## src/rtl/mem_wb_pkg.sv

```systemverilog
// rtl/mem_wb_pkg.sv - shared types and constants for the MEM->WB pipeline register
package mem_wb_pkg;

  localparam int DEPTH_MAX          = 4;
  localparam int REG_ZERO           = 0;
  localparam int DEF_DATA_WIDTH     = 32;
  localparam int DEF_REG_ADDR_WIDTH = 5;

  // Canonical payload layout at default widths; the top mirrors this field order
  // at its own parameterised widths so both pack identically.
  typedef struct packed {
    logic                          reg_write;
    logic                          memtoreg;
    logic [DEF_DATA_WIDTH-1:0]     alu_result;
    logic [DEF_DATA_WIDTH-1:0]     read_data;
    logic [DEF_REG_ADDR_WIDTH-1:0] write_reg;
  } mem_wb_payload_t;

  // Packed payload width for a given datapath / register-address width.
  function automatic int payload_width(input int dw, input int aw);
    return 2 + 2 * dw + aw;
  endfunction

endpackage

```

## src/rtl/mem_wb_slot.sv

```systemverilog
// rtl/mem_wb_slot.sv - one valid/ready pipeline slot (valid bit plus payload)
module mem_wb_slot #(
  parameter int W = 8
) (
  input  logic         clk,
  input  logic         rst_n,
  input  logic         flush,
  input  logic         valid_i,
  input  logic [W-1:0] data_i,
  output logic         ready_o,
  output logic         valid_o,
  output logic [W-1:0] data_o,
  input  logic         ready_i
);

  logic         valid_q, valid_d;
  logic [W-1:0] data_q, data_d;

  // A slot can take a new beat when empty or when its contents move on this cycle.
  assign ready_o = !valid_q | ready_i;
  assign valid_o = valid_q;
  assign data_o  = data_q;

  // Next state: flush empties the slot; payload only captured from a valid beat.
  always_comb begin
    valid_d = valid_q;
    data_d  = data_q;
    if (flush) begin
      valid_d = 1'b0;
    end else if (ready_o) begin
      valid_d = valid_i;
      if (valid_i) data_d = data_i;
    end
  end

  // Slot state registers.
  always_ff @(posedge clk or negedge rst_n) begin
    if (!rst_n) begin
      valid_q <= 1'b0;
      data_q  <= '0;
    end else begin
      valid_q <= valid_d;
      data_q  <= data_d;
    end
  end

endmodule

```

## src/rtl/mem_wb_pipe.sv

```systemverilog
// rtl/mem_wb_pipe.sv - DEPTH-stage MEM->WB pipeline register; MEM_WB_FWD_EN adds forwarding outputs
module mem_wb_pipe
  import mem_wb_pkg::*;
#(
  parameter int DATA_WIDTH     = 32,
  parameter int REG_ADDR_WIDTH = 5,
  parameter int DEPTH          = 1,
  parameter int CNT_WIDTH      = 32
) (
  input  logic                      clk,
  input  logic                      rst_n,
  input  logic                      flush,
  input  logic                      in_valid,
  output logic                      in_ready,
  input  logic                      in_reg_write,
  input  logic                      in_memtoreg,
  input  logic [DATA_WIDTH-1:0]     in_alu_result,
  input  logic [DATA_WIDTH-1:0]     in_read_data,
  input  logic [REG_ADDR_WIDTH-1:0] in_write_reg,
  output logic                      out_valid,
  input  logic                      out_ready,
  output logic                      rf_we,
  output logic [REG_ADDR_WIDTH-1:0] rf_waddr,
  output logic [DATA_WIDTH-1:0]     rf_wdata,
  output logic                      mux3_sel,
  output logic [CNT_WIDTH-1:0]      retire_count
`ifdef MEM_WB_FWD_EN
  ,
  output logic                      fwd_valid,
  output logic [REG_ADDR_WIDTH-1:0] fwd_addr,
  output logic [DATA_WIDTH-1:0]     fwd_data
`endif
);

  if (DEPTH < 1 || DEPTH > DEPTH_MAX) begin : g_bad_depth
    $error("mem_wb_pipe: DEPTH must be in 1..%0d", DEPTH_MAX);
  end

  typedef struct packed {
    logic                      reg_write;
    logic                      memtoreg;
    logic [DATA_WIDTH-1:0]     alu_result;
    logic [DATA_WIDTH-1:0]     read_data;
    logic [REG_ADDR_WIDTH-1:0] write_reg;
  } payload_t;

  localparam int PW = payload_width(DATA_WIDTH, REG_ADDR_WIDTH);

  // Index 0 is the upstream input; index k+1 is the output of stage k.
  logic [DEPTH:0] valid;
  logic [DEPTH:0] ready;
  payload_t       pl [DEPTH+1];
  payload_t       last_pl;
  logic           fire;
  logic [CNT_WIDTH-1:0] retire_q, retire_d;

  assign valid[0]     = in_valid;
  assign pl[0]        = '{reg_write:  in_reg_write,
                          memtoreg:   in_memtoreg,
                          alu_result: in_alu_result,
                          read_data:  in_read_data,
                          write_reg:  in_write_reg};
  assign ready[DEPTH] = out_ready;

  for (genvar k = 0; k < DEPTH; k++) begin : g_stage
    mem_wb_slot #(.W(PW)) u_slot (
      .clk     (clk),
      .rst_n   (rst_n),
      .flush   (flush),
      .valid_i (valid[k]),
      .data_i  (pl[k]),
      .ready_o (ready[k]),
      .valid_o (valid[k+1]),
      .data_o  (pl[k+1]),
      .ready_i (ready[k+1])
    );
  end

  assign last_pl   = pl[DEPTH];
  assign out_valid = valid[DEPTH];
  // During flush the incoming beat is discarded anyway, so upstream never stalls.
  assign in_ready  = ready[0] | flush;
  assign fire      = out_valid & out_ready;
  assign rf_we     = fire & last_pl.reg_write
                   & (last_pl.write_reg != REG_ADDR_WIDTH'(REG_ZERO));
  assign rf_waddr  = last_pl.write_reg;
  assign rf_wdata  = last_pl.memtoreg ? last_pl.read_data : last_pl.alu_result;
  assign mux3_sel  = last_pl.memtoreg;
  assign retire_count = retire_q;

  // Every consumed entry retires, including $0 and non-writing ones.
  always_comb begin
    retire_d = retire_q;
    if (fire) retire_d = retire_q + CNT_WIDTH'(1);
  end

  // Retire counter register.
  always_ff @(posedge clk or negedge rst_n) begin
    if (!rst_n) retire_q <= '0;
    else        retire_q <= retire_d;
  end

`ifdef MEM_WB_FWD_EN
  // Youngest writing stage wins: scan oldest to youngest so stage 0 overrides last.
  always_comb begin
    fwd_valid = 1'b0;
    fwd_addr  = '0;
    fwd_data  = '0;
    for (int k = DEPTH; k >= 1; k--) begin
      if (valid[k] && pl[k].reg_write &&
          (pl[k].write_reg != REG_ADDR_WIDTH'(REG_ZERO))) begin
        fwd_valid = 1'b1;
        fwd_addr  = pl[k].write_reg;
        fwd_data  = pl[k].memtoreg ? pl[k].read_data : pl[k].alu_result;
      end
    end
  end
`endif

endmodule

```

## config.mk

```make
export PLATFORM = ihp-sg13g2
export DESIGN_NAME = mem_wb_pipe
export DESIGN_NICKNAME = d
export VERILOG_FILES = /design/src/rtl/mem_wb_pkg.sv /design/src/rtl/mem_wb_slot.sv /design/src/rtl/mem_wb_pipe.sv
export SDC_FILE = /design/constraint.sdc
export NUM_CORES = 1
export LEC_CHECK = 0
export BUFFER_PORTS_ARGS = -buffer_cell sg13g2_buf_4
export CAP_MARGIN = 30
export CORE_MARGIN = 18
export CORE_UTILIZATION = 41
export DETAILED_ROUTE_END_ITERATION = 12
export PLACE_DENSITY = 0.77
export SKIP_CTS_REPAIR_TIMING = 1
export SYNTH_ARGS = -nofsm -noshare
export SYNTH_HDL_FRONTEND = slang
export SYNTH_HIERARCHICAL = 1
export SYNTH_SLANG_ARGS = --single-unit
```

## constraint.sdc

```tcl
create_clock -name clk -period 1.58 [get_ports clk]
set_clock_uncertainty 0.05 [all_clocks]
set_input_delay 0.474 -clock clk [delete_from_list [all_inputs] [get_ports clk]]
set_output_delay 0.474 -clock clk [all_outputs]
set_load 0.05 [all_outputs]
```

Word-level counts from Yosys, hierarchy flattened
Index checks and enable logic that the tools add are counted.
{"block": "op_classes", "n_addsub": 1, "n_mux": 3, "n_bitwise": 6, "n_reduce_logical": 4}
{"op": "adder 32 x 1 -> 32 bit, second input constant", "n": 1}
{"op": "two-way mux 32 bit", "n": 1}
{"op": "nonzero test 5 bit", "n": 1}
{"op": "bitwise AND 1 bit", "n": 3}
{"op": "AND reduction 3 bit", "n": 1}
{"op": "two-way mux 1 bit", "n": 2}
{"op": "OR 1 bit", "n": 2}
{"op": "nonzero test 2 bit", "n": 1}
{"op": "logical NOT 1 bit", "n": 1}
{"op": "inverter 1 bit", "n": 1}
{"block": "totals", "reg_bits": 104, "word_cells": 17}

Depth between registers and ports, before layout
Gate-level depths: netlist of run 1.
{"block": "depth", "ltp_word": 4, "depth_mapped": 6}

By module
The synthesis of run 1 kept the hierarchy.
{"module": "mem_wb_slot", "instances": 1, "area_per_inst_um2": 5229.1, "cells_each": 156}
{"module": "mem_wb_pipe", "instances": 1, "area_per_inst_um2": 3227.8, "cells_each": 156}

Worst setup path after synthesis of run 1
Ideal clock, no wire load.
{"block": "synth_path", "kind": "input port to flip-flop", "start": "input out_ready", "end": "register retire_q[25] (netlist: retire_count[25])", "cell_stages": 6, "t_arrival_ns": 1.393, "n_path_buf": 1, "required_time_ns": 1.400, "setup_ns": 0.130, "path_slack_ns": 0.007, "cell_sequence": "nand4_1 > nor4_2 > and3_1 > buf_8 > nand4_1 > xnor2_1"}
{"block": "synth_between", "elab_chain_len": 1}
{"item": "from (decl)", "line": "mem_wb_pipe.sv:21", "text": "input logic out_ready,"}
{"item": "bitwise AND 1 bit", "line": "mem_wb_pipe.sv:83", "text": "assign fire = out_valid & out_ready;"}
{"item": "to (signal assigned)", "line": "mem_wb_pipe.sv:100", "text": "else retire_q <= retire_d;"}
{"item": "to (decl)", "line": "mem_wb_pipe.sv:55", "text": "logic [CNT_WIDTH-1:0] retire_q, retire_d;"}
No other way between the ends.
A chain may end at the register's enable or synchronous reset.

Final worst setup path of run 1
{"block": "layout_path", "start": "register g_stage[0].u_slot.data_q[69]", "end": "output rf_wdata[14]"}
{"block": "layout_between", "elab_chain_len": 1}
{"item": "from (decl)", "line": "mem_wb_slot.sv:17", "text": "logic [W-1:0] data_q, data_d;"}
{"item": "from (signal assigned)", "line": "mem_wb_slot.sv:43", "text": "data_q <= data_d;"}
{"item": "two-way mux 32 bit", "line": "mem_wb_pipe.sv:87", "text": "assign rf_wdata = last_pl.memtoreg ? last_pl.read_data : last_pl.alu_result;"}
{"item": "to (decl)", "line": "mem_wb_pipe.sv:24", "text": "output logic [DATA_WIDTH-1:0] rf_wdata,"}
No other way between the ends.

==> results_dict.tcl, run 1 <==
set metrics [dict create \
    outcome "complete, but fails checks" \
    violations "fanout limit" \
    holdCritStartpoint "retire_count[31]" \
    critPathArrivalTime_ps 1010 \
    hold_violations 0 \
    path_buf_inv 2 \
    route.detailed.drc 0 \
    tritoncts "done" \
    leakage_nw 645.6 \
    fillers 982 \
    gp_congestion 0.5559 \
    report.final.slew_viol_count 0 \
    syn_area_mm2 0.008457 \
    layout_common_cells "151 x buf_4, 103 x dfrbpq_1, 102 x mux2_1" \
    regToRegEndpoint "retire_count[25]" \
    root_buffer "buf_8" \
    ys_seq_area_share_pct 60.24 \
    clockBufferDepth 2 \
    area_growth_pct 35.25 \
    reg2reg_from "retire_count[3]" \
    final_common_cell "buf_4" \
    finalWorstPathRequiredPeriod_ps 1529 \
    n_tap_cell 0 \
    holdPathStages 1 \
    grt-ovfl-total 0 \
    globalRouteTotalUtil_pct 7.011 \
    r2r_cells 5 \
    hold_path.class "reg -> reg" \
    antenna_cells 0 \
    core_area_mm2 0.02001 \
    synth_nets 388 \
    fmax_ghz 0.6539 \
    setup_viol_count_final 0 \
    syn_inst 312 \
    drtPass1Iterations 4 \
    ant_nets 0 \
    cts-htree-levels 4 \
    drt_iter0_drc 51 \
    dieArea_mm2 0.03226 \
    die_h_um 179.6 \
    synth_cell_types 26 \
    io_pins 149 \
    cp-end-kind "primary output" \
    path_cells "buf_4 -> mux2_1 -> buf_4" \
    drive_above_1_share_pct 37.26 \
    min_to "retire_count[31]" \
    placed_area_mm2 0.01061 \
    cts_buffers 17 \
    slew-limit-headroom_pct 89.37 \
    cp_max_fo 8 \
    crit_top_cell "buf_4" \
    cts_sinks 104 \
    clkTransAtPathRegs_ps 30 \
    antenna_found_initial 0 \
    grt_start_max_net_pins 17 \
    fin_crit_sh_pct 96.80 \
    viasPerCell 5.552 \
    final_cell_area_mm2 0.01144 \
    crit_required_ps 1060 \
    totalWireLength_mm 16.27 \
    portBuffers 148 \
    rows 37 \
    start_kind "flop" \
    cp_slowest_cell "dfrbpq_2" \
    nets 588 \
    utilization_pct 57.17 \
    ir_worst_vdd_v 0.009988 \
    wire_per_inst_um 31.41 \
    rrSetupSlack_ps 180 \
    grt_pass1_wl_mm 24.80 \
    critPathMaxStageDelay_ps 250 \
    crit_family "buffers and inverters" \
    yosys_warnings 4 \
    powerDensity_mw_per_mm2 694.9 \
    rsz0062_at_grt "true" \
    worstSetupPathType "reg -> out" \
    via_count 2876 \
    drv_fanout 1 \
    syn_avg_cell_area_um2 27.11 \
    initial_core_util_pct 42.27 \
    dp_hpwl_mm 13.10 \
    dieWidth_um 179.6 \
    worst_pin_slew_ps 266.6 \
    maxCapViolCount 0 \
    clk_latency_ps 290 \
    ys_ff_latch 104 \
    grt_pass1_vias 3412 \
]
-- cell usage after synthesis --
cell type / count / area share (%)
and2_2: 1 / 0.13
buf_1: 4 / 0.34
nand3_1: 12 / 1.3
buf_8: 1 / 0.28
nand2_1: 11 / 0.94
nor2b_1: 1 / 0.11
buf_16: 8 / 4.3
nand2b_2: 1 / 0.17
xor2_1: 5 / 0.86
mux2_1: 102 / 22
inv_1: 3 / 0.19
nor4_2: 1 / 0.26
nor3_2: 1 / 0.19
nand4_1: 7 / 0.90
a21oi_1: 2 / 0.21
nor4_1: 1 / 0.13
mux2_2: 1 / 0.24
nor2_2: 1 / 0.13
dfrbpq_1: 104 / 60
and3_1: 5 / 0.75
buf_4: 1 / 0.17
and2_1: 4 / 0.43
xnor2_1: 27 / 4.6
and4_1: 6 / 1.0
nor2_1: 1 / 0.086
or2_1: 1 / 0.11
-- per-stage QoR --
step	instances	setup TNS (ps)	power (mW)	worst slack (ps)	hold WS [ps]
CTS	518	-2695	8.011	-162.9	233.6
finish	518	0	7.949	50.60	229.3
floorplan	312	0	5.089	7.064	248.6
global placement	493	-140.8	5.670	-64.23	223.5
detailed placement	493	-304.7	5.705	-76.39	223.9
global route	518	-224.0	8.210	-24.61	240.9
-- registers in the layout, indices dropped and copies added (netlist names) --
name                    count
retire_count               32
g_stage.u_slot/valid_o      1
g_stage.u_slot/data_o      71
-- worst max path at each step --
| stage | cells past startpoint | to | start |
|---|---|---|---|
| CTS | 3 | rf_wdata[12] | g_stage[0].u_slot/data_o[69] |
| floorplan | 6 | retire_count[25] | out_ready |
| global route | 3 | rf_wdata[23] | g_stage[0].u_slot/data_o[69] |
| detailed placement | 7 | retire_count[25] | out_ready |
| finish | 3 | rf_wdata[14] | g_stage[0].u_slot/data_o[69] |
| global placement | 7 | retire_count[25] | out_ready |
-- cell type report --
class                           instances  area [µm²]  share of cell area [%]
Sequential cell                       104        5097                   44.56
Multi-Input combinational cell        191        2916                   25.49
Timing Repair Buffer                  195        2616                   22.87
Clock buffer                           17       749.3                   6.551
Clock inverter                          8       43.55                  0.3807
Inverter                                3       16.33                  0.1428
-- metal layers --
metal | routed length [µm] | vias up | track usage [%] | share of wire, %
Metal5 | 0 | - | 0 | 0
Metal1 | - | 1596 | - | -
Metal4 | 20 | 0 | 0 | 0.12
Metal3 | 7512 | 6 | 11.72 | 46
Metal2 | 8738 | 1274 | 16.85 | 54
-- logic make-up (layout without fill, tap and decap cells) --
logic type	after synthesis	count (layout)	synth area share, %
mux	103	103	22.12
buf+inv	17	223	5.278
compound gates	2	2	0.2145
flops	104	104	60.24
simple gates	54	54	6.651
xor+xnor	32	32	5.492
-- report_power, final --
part	total, mW	switching [mW]	internal [mW]
combinational	1.52	0.793	0.729
clock	2.27	0.743	1.53
sequential	4.15	0.162	3.99
total	7.95	1.70	6.25
No activity file was read; power rests on OpenSTA's default activity.
==> inputs of run 2 (changes only) <==
--- a/config.mk
+++ b/config.mk
@@ -12,6 +12,7 @@
 export DETAILED_ROUTE_END_ITERATION = 12
 export PLACE_DENSITY = 0.77
 export SKIP_CTS_REPAIR_TIMING = 1
+export SLEW_MARGIN = 20
 export SYNTH_ARGS = -nofsm -noshare
 export SYNTH_HDL_FRONTEND = slang
 export SYNTH_HIERARCHICAL = 1
==> constraint.sdc (replaced) <==
create_clock -name clk -period 1.4 [get_ports clk]
set_clock_uncertainty 0.05 [all_clocks]
set_input_delay 0.42 -clock clk [delete_from_list [all_inputs] [get_ports clk]]
set_output_delay 0.42 -clock clk [all_outputs]
set_load 0.05 [all_outputs]
==> run 2 against run 1 <==
  * The run ends with fanout limit, setup timing unresolved
  * Clock power is 17% higher
  * Critical path depth is 1 higher
  * Global-route usage grew 0.055 points
  * Combinational power up 39%
  * Register-to-register slack lost 80 ps
  * Worst hold slack got worse by 7.8 ps
  * Die area unchanged
  * First-iteration DRC count grew 120%
  * Sequential power increased by 13%
  * Critical endpoint is now rf_wdata[6]
  * Highest routed layer unchanged
==> results_dict.tcl, run 2 (same netlist as run 1, synthesis figures left out) <==
set metrics [dict create \
    dieArea_mm2 0.03226 \
    globalRouteTotalUtil_pct 7.066 \
    area_growth_pct 44.18 \
    fmax_ghz 0.7033 \
    rrSetupSlack_ps 100 \
    utilization_pct 60.95 \
    clkTransAtPathRegs_ps 30 \
    violations "fanout limit, setup timing" \
    tritoncts "done" \
    ant_nets 0 \
    outcome "complete, but fails checks" \
    dp_hpwl_mm 13.35 \
    drtPass1Iterations 4 \
    totalWireLength_mm 16.84 \
    grt_start_max_net_pins 17 \
    cts_sinks 104 \
    drive_above_1_share_pct 43.31 \
    gp_congestion 0.5710 \
    critPathMaxStageDelay_ps 200 \
    whs_ps 221.6 \
    io_pins 149 \
    setup_viol_count_final 26 \
    pre_cts_slack_ps -159.0 \
    antenna_found_initial 0 \
    fillers 920 \
    final_common_cell "buf_4" \
    root_buffer "buf_8" \
    layout_common_cells "118 x buf_4, 102 x dfrbpq_1, 72 x mux2_1" \
    dp.cells 503 \
    cp-end-kind "primary output" \
    power_mw 9.452 \
    n_tap_cell 0 \
    final_cell_area_mm2 0.01219 \
    portBuffers 148 \
    core_area_mm2 0.02001 \
    rsz0062_at_grt "true" \
    die_h_um 179.6 \
    hold_path.class "in -> reg" \
    route.detailed.drc 0 \
    wire_per_inst_um 31.30 \
    via_count 2994 \
    clockBufferDepth 2 \
    powerDensity_mw_per_mm2 775.2 \
    worstSetupPathType "reg -> out" \
    path_cells "buf_8 -> buf_16 -> mux2_2 -> buf_8" \
    largest_register_ffs 71 \
    crit_required_ps 930 \
    final-instance-count-excl-fill 538 \
    setup_ws_ps -21.96 \
    worst_pin_slew_ps 235.9 \
    dieWidth_um 179.6 \
    finalWorstPathRequiredPeriod_ps 1422 \
    drt_iter0_drc 114 \
    start_kind "flop" \
    hold_violations 0 \
    placed_area_mm2 0.01088 \
    cts-htree-levels 4 \
    critPathArrivalTime_ps 950 \
    initial_core_util_pct 42.27 \
    viasPerCell 5.565 \
    setup_tns_ps -207.8 \
    grt_pass1_vias 3485 \
    cp_max_fo 7 \
    slew-limit-headroom_pct 90.59 \
    cts_buffers 17 \
    leakage_nw 624.9 \
    grt_pass1_wl_mm 25.39 \
    grt-ovfl-total 0 \
    ir_worst_vdd_v 0.007471 \
    cp_slowest_cell "dfrbpq_2" \
    rows 37 \
    clk_latency_ps 290 \
    fin_crit_sh_pct 101.6 \
    maxCapViolCount 0 \
    crit_top_cell "buf_8" \
    report.final.slew_viol_count 0 \
    nets 601 \
    drv_fanout 1 \
    antenna_cells 0 \
]
[run 2: layout make-up]
class                           count  area [µm²]  share of cell area [%]
Multi-Input combinational cell    191        2990                   24.52
Timing Repair Buffer              208        3244                   26.61
Inverter                            3       16.33                  0.1339
Clock inverter                      8       43.55                  0.3571
Sequential cell                   104        5098                   41.82
Clock buffer                       24       800.2                   6.562
[run 2: routing by layer]
layer	share of wire [%]	routed length (µm)	GRT usage (%)	vias up
Metal1	-	-	-	1634
Metal2	53	8844	16.50	1338
Metal3	47	7913	12.19	22
Metal4	0.48	81	0	0
Metal5	0	0	0	-
[run 2: critical path: cells and delay by family (launching register included)]
kind	cells	cell delay, ps
mux	1	190
buf+inv	3	270
flops	1	200
[run 2: worst paths after layout]
path                                           endpoint  cells after the start                          from
setup / recovery                            rf_wdata[6]                      4  g_stage[0].u_slot/data_o[69]
hold / removal                g_stage[0].u_slot/valid_o                      2                         flush
setup reg to reg                       retire_count[22]                      6               retire_count[4]
hold reg to reg                        retire_count[10]                      1              retire_count[10]
max in group asynchronous  g_stage[0].u_slot/data_o[59]                      3                         rst_n
min in group asynchronous  g_stage[0].u_slot/data_o[65]                      1                         rst_n
[run 2: report_power, final]
group	internal [mW]	total, mW	switching, mW
Combinational	1.15	2.12	0.972
Clock	1.78	2.65	0.873
Sequential	4.50	4.68	0.173
==> inputs of run 3 (changes only) <==
--- a/config.mk
+++ b/config.mk
@@ -11,6 +11,7 @@
 export CORE_UTILIZATION = 41
 export DETAILED_ROUTE_END_ITERATION = 12
 export PLACE_DENSITY = 0.77
+export REMOVE_ABC_BUFFERS = 1
 export SKIP_CTS_REPAIR_TIMING = 1
 export SLEW_MARGIN = 20
 export SYNTH_ARGS = -nofsm -noshare
==> run 3 against run 2 <==
  * The flow still finishes with violations (fanout limit, setup timing)
  * Final cell count unchanged
  * Count of clock-buffer cells in the layout decreased by 7
  * Global-route usage decreased by 0.22 points
  * First-iteration DRC count increased by 65%
  * Sequential share of layout area increased by 1.1 points
  * Total power decreased by 3.3%
  * Sequential cell count unchanged
  * Non-clock buffer count increased by 7
  * Combinational power decreased by 11%
  * Highest routed layer unchanged
  * Via count increased by 0.13%
==> results_dict.tcl, run 3 (same netlist as run 1, synthesis figures left out) <==
set metrics [dict create \
    outcome "complete, but fails checks" \
    violations "fanout limit, setup timing" \
    pwr-share-clk_pct 28.3 \
    grt-ovfl-total 0 \
    crit_family "buffers and inverters" \
    finalWorstPathRequiredPeriod_ps 1440 \
    worst_pin_slew_ps 192.1 \
    cts_buffers 17 \
    powerDensity_mw_per_mm2 768.0 \
    fin_crit_sh_pct 102.9 \
    path_cells "buf_8 -> buf_2 -> mux2_1 -> buf_4" \
    wire_per_inst_um 29.86 \
    detail_route.wirelength.metal2_mm 8.888 \
    globalRouteTotalUtil_pct 6.844 \
    die_h_um 179.6 \
    hold_path.class "in -> reg" \
    metal3_wirelength_mm 7.120 \
    clk_latency_ps 290 \
    area_growth_pct 40.68 \
    critPathMaxStageDelay_ps 200 \
    cts-htree-levels 4 \
    setup_viol_count_final 28 \
    utilization_pct 59.47 \
    antenna_cells 0 \
    metal4WireLength_um 55 \
    layout_common_cells "140 x buf_4, 101 x mux2_1, 101 x dfrbpq_1" \
    ir_worst_vdd_v 0.004485 \
    initial_core_util_pct 42.27 \
    cp-end-kind "primary output" \
    drtPass1Iterations 4 \
    crit_required_ps 930 \
    p_int_mw 7.180 \
    rows 37 \
    route.detailed.drc 0 \
    io_pins 149 \
    cp_slowest_cell "dfrbpq_2" \
    dp_hpwl_mm 12.88 \
    dp.cells 506 \
    via_count 2998 \
    setup_ws_ps -40.38 \
    grt_pass1_wl_mm 24.41 \
    nets 608 \
    pwr-share-comb_pct 20.6 \
    totalWireLength_mm 16.06 \
    worstSetupPathType "reg -> out" \
    core_area_mm2 0.02001 \
    final_common_cell "buf_4" \
    switching_share_pct 21.41 \
    slew-limit-headroom_pct 92.34 \
    grt_pass1_vias 3440 \
    n_tap_cell 0 \
    fmax_ghz 0.6943 \
    cts_sinks 104 \
    clkTransAtPathRegs_ps 30 \
    portBuffers 148 \
    critPathArrivalTime_ps 970 \
    drive_above_1_share_pct 38.85 \
    clockBufferDepth 2 \
    tritoncts "done" \
    final-instance-count-excl-fill 538 \
    setup_tns_ps -516.3 \
    path_buf_inv 3 \
    p_sw_mw 1.957 \
    drv_fanout 1 \
    start_kind "flop" \
    whs_ps 211.9 \
    hold_violations 0 \
    report.final.slew_viol_count 0 \
    grt_start_max_net_pins 17 \
    drt_iter0_drc 188 \
    cp_max_fo 8 \
    dieWidth_um 179.6 \
    gp_congestion 0.5630 \
    pwr-share-seq_pct 51.2 \
    antenna_found_initial 0 \
    maxCapViolCount 0 \
    viasPerCell 5.572 \
    root_buffer "buf_8" \
    dieArea_mm2 0.03226 \
    ant_nets 0 \
    leakage_nw 629.7 \
    largest_register_ffs 71 \
    rsz0062_at_grt "true" \
]
==> run 3: layer usage <==
| layer | vias to the layer above | share of wire, % | track usage [%] |
|---|---|---|---|
| Metal1 | 1632 | - | - |
| Metal2 | 1349 | 55 | 16.59 |
| Metal3 | 17 | 44 | 11.33 |
| Metal4 | 0 | 0.34 | 0 |
| Metal5 | - | 0 | 0 |
==> run 3: cell type report <==
type / count / area [µm²]
flip-flops and latches: 104 / 5100
clock buffers: 17 / 749.3
clock inverters: 8 / 43.55
repair buffers: 215 / 3054
inverters: 3 / 16.33
fillers: 953 / 8109
multi-input cells: 191 / 2934
==> run 3: path summary, 6_finish.rpt <==
path | from | endpoint | slack, ps | cells past startpoint
setup / recovery | g_stage[0].u_slot/data_o[69] | rf_wdata[6] | -40 | 4
hold reg to reg | retire_count[31] | retire_count[31] | 240 | 1
min in group asynchronous | rst_n | g_stage[0].u_slot/data_o[29] | 290 | 1
hold / removal | flush | g_stage[0].u_slot/valid_o | 210 | 2
max in group asynchronous | rst_n | g_stage[0].u_slot/data_o[69] | 620 | 3
setup reg to reg | retire_count[1] | retire_count[25] | 130 | 5
==> run 3: worst register-to-register path, stage by stage (launching register included) <==
cell and delay [ps]:
dfrbpq_1 220, nand4_1 190, nor4_2 190, and3_2 240, nand4_1 150, xnor2_1 110
==> run 3: through the flow <==
stage	cell area (µm²)	setup slack, ps	total power [mW]
3_3_place_gp	10840	-161.6	6.447
2_1_floorplan	8027	-235.0	5.706
4_1_cts	11630	-205.9	9.087
5_1_grt	11900	-92.03	9.424
6_report	11900	-40.38	9.137
3_5_place_dp	10840	-180.3	6.483
==> run 3: power groups by stage <==
stage	clock network, mW	logic, mW	registers, mW
6_report	2.58	1.88	4.67
2_1_floorplan	0	0.865	4.84
3_3_place_gp	0	1.76	4.69
4_1_cts	2.63	1.78	4.68
3_5_place_dp	0	1.78	4.71
5_1_grt	2.74	1.97	4.71
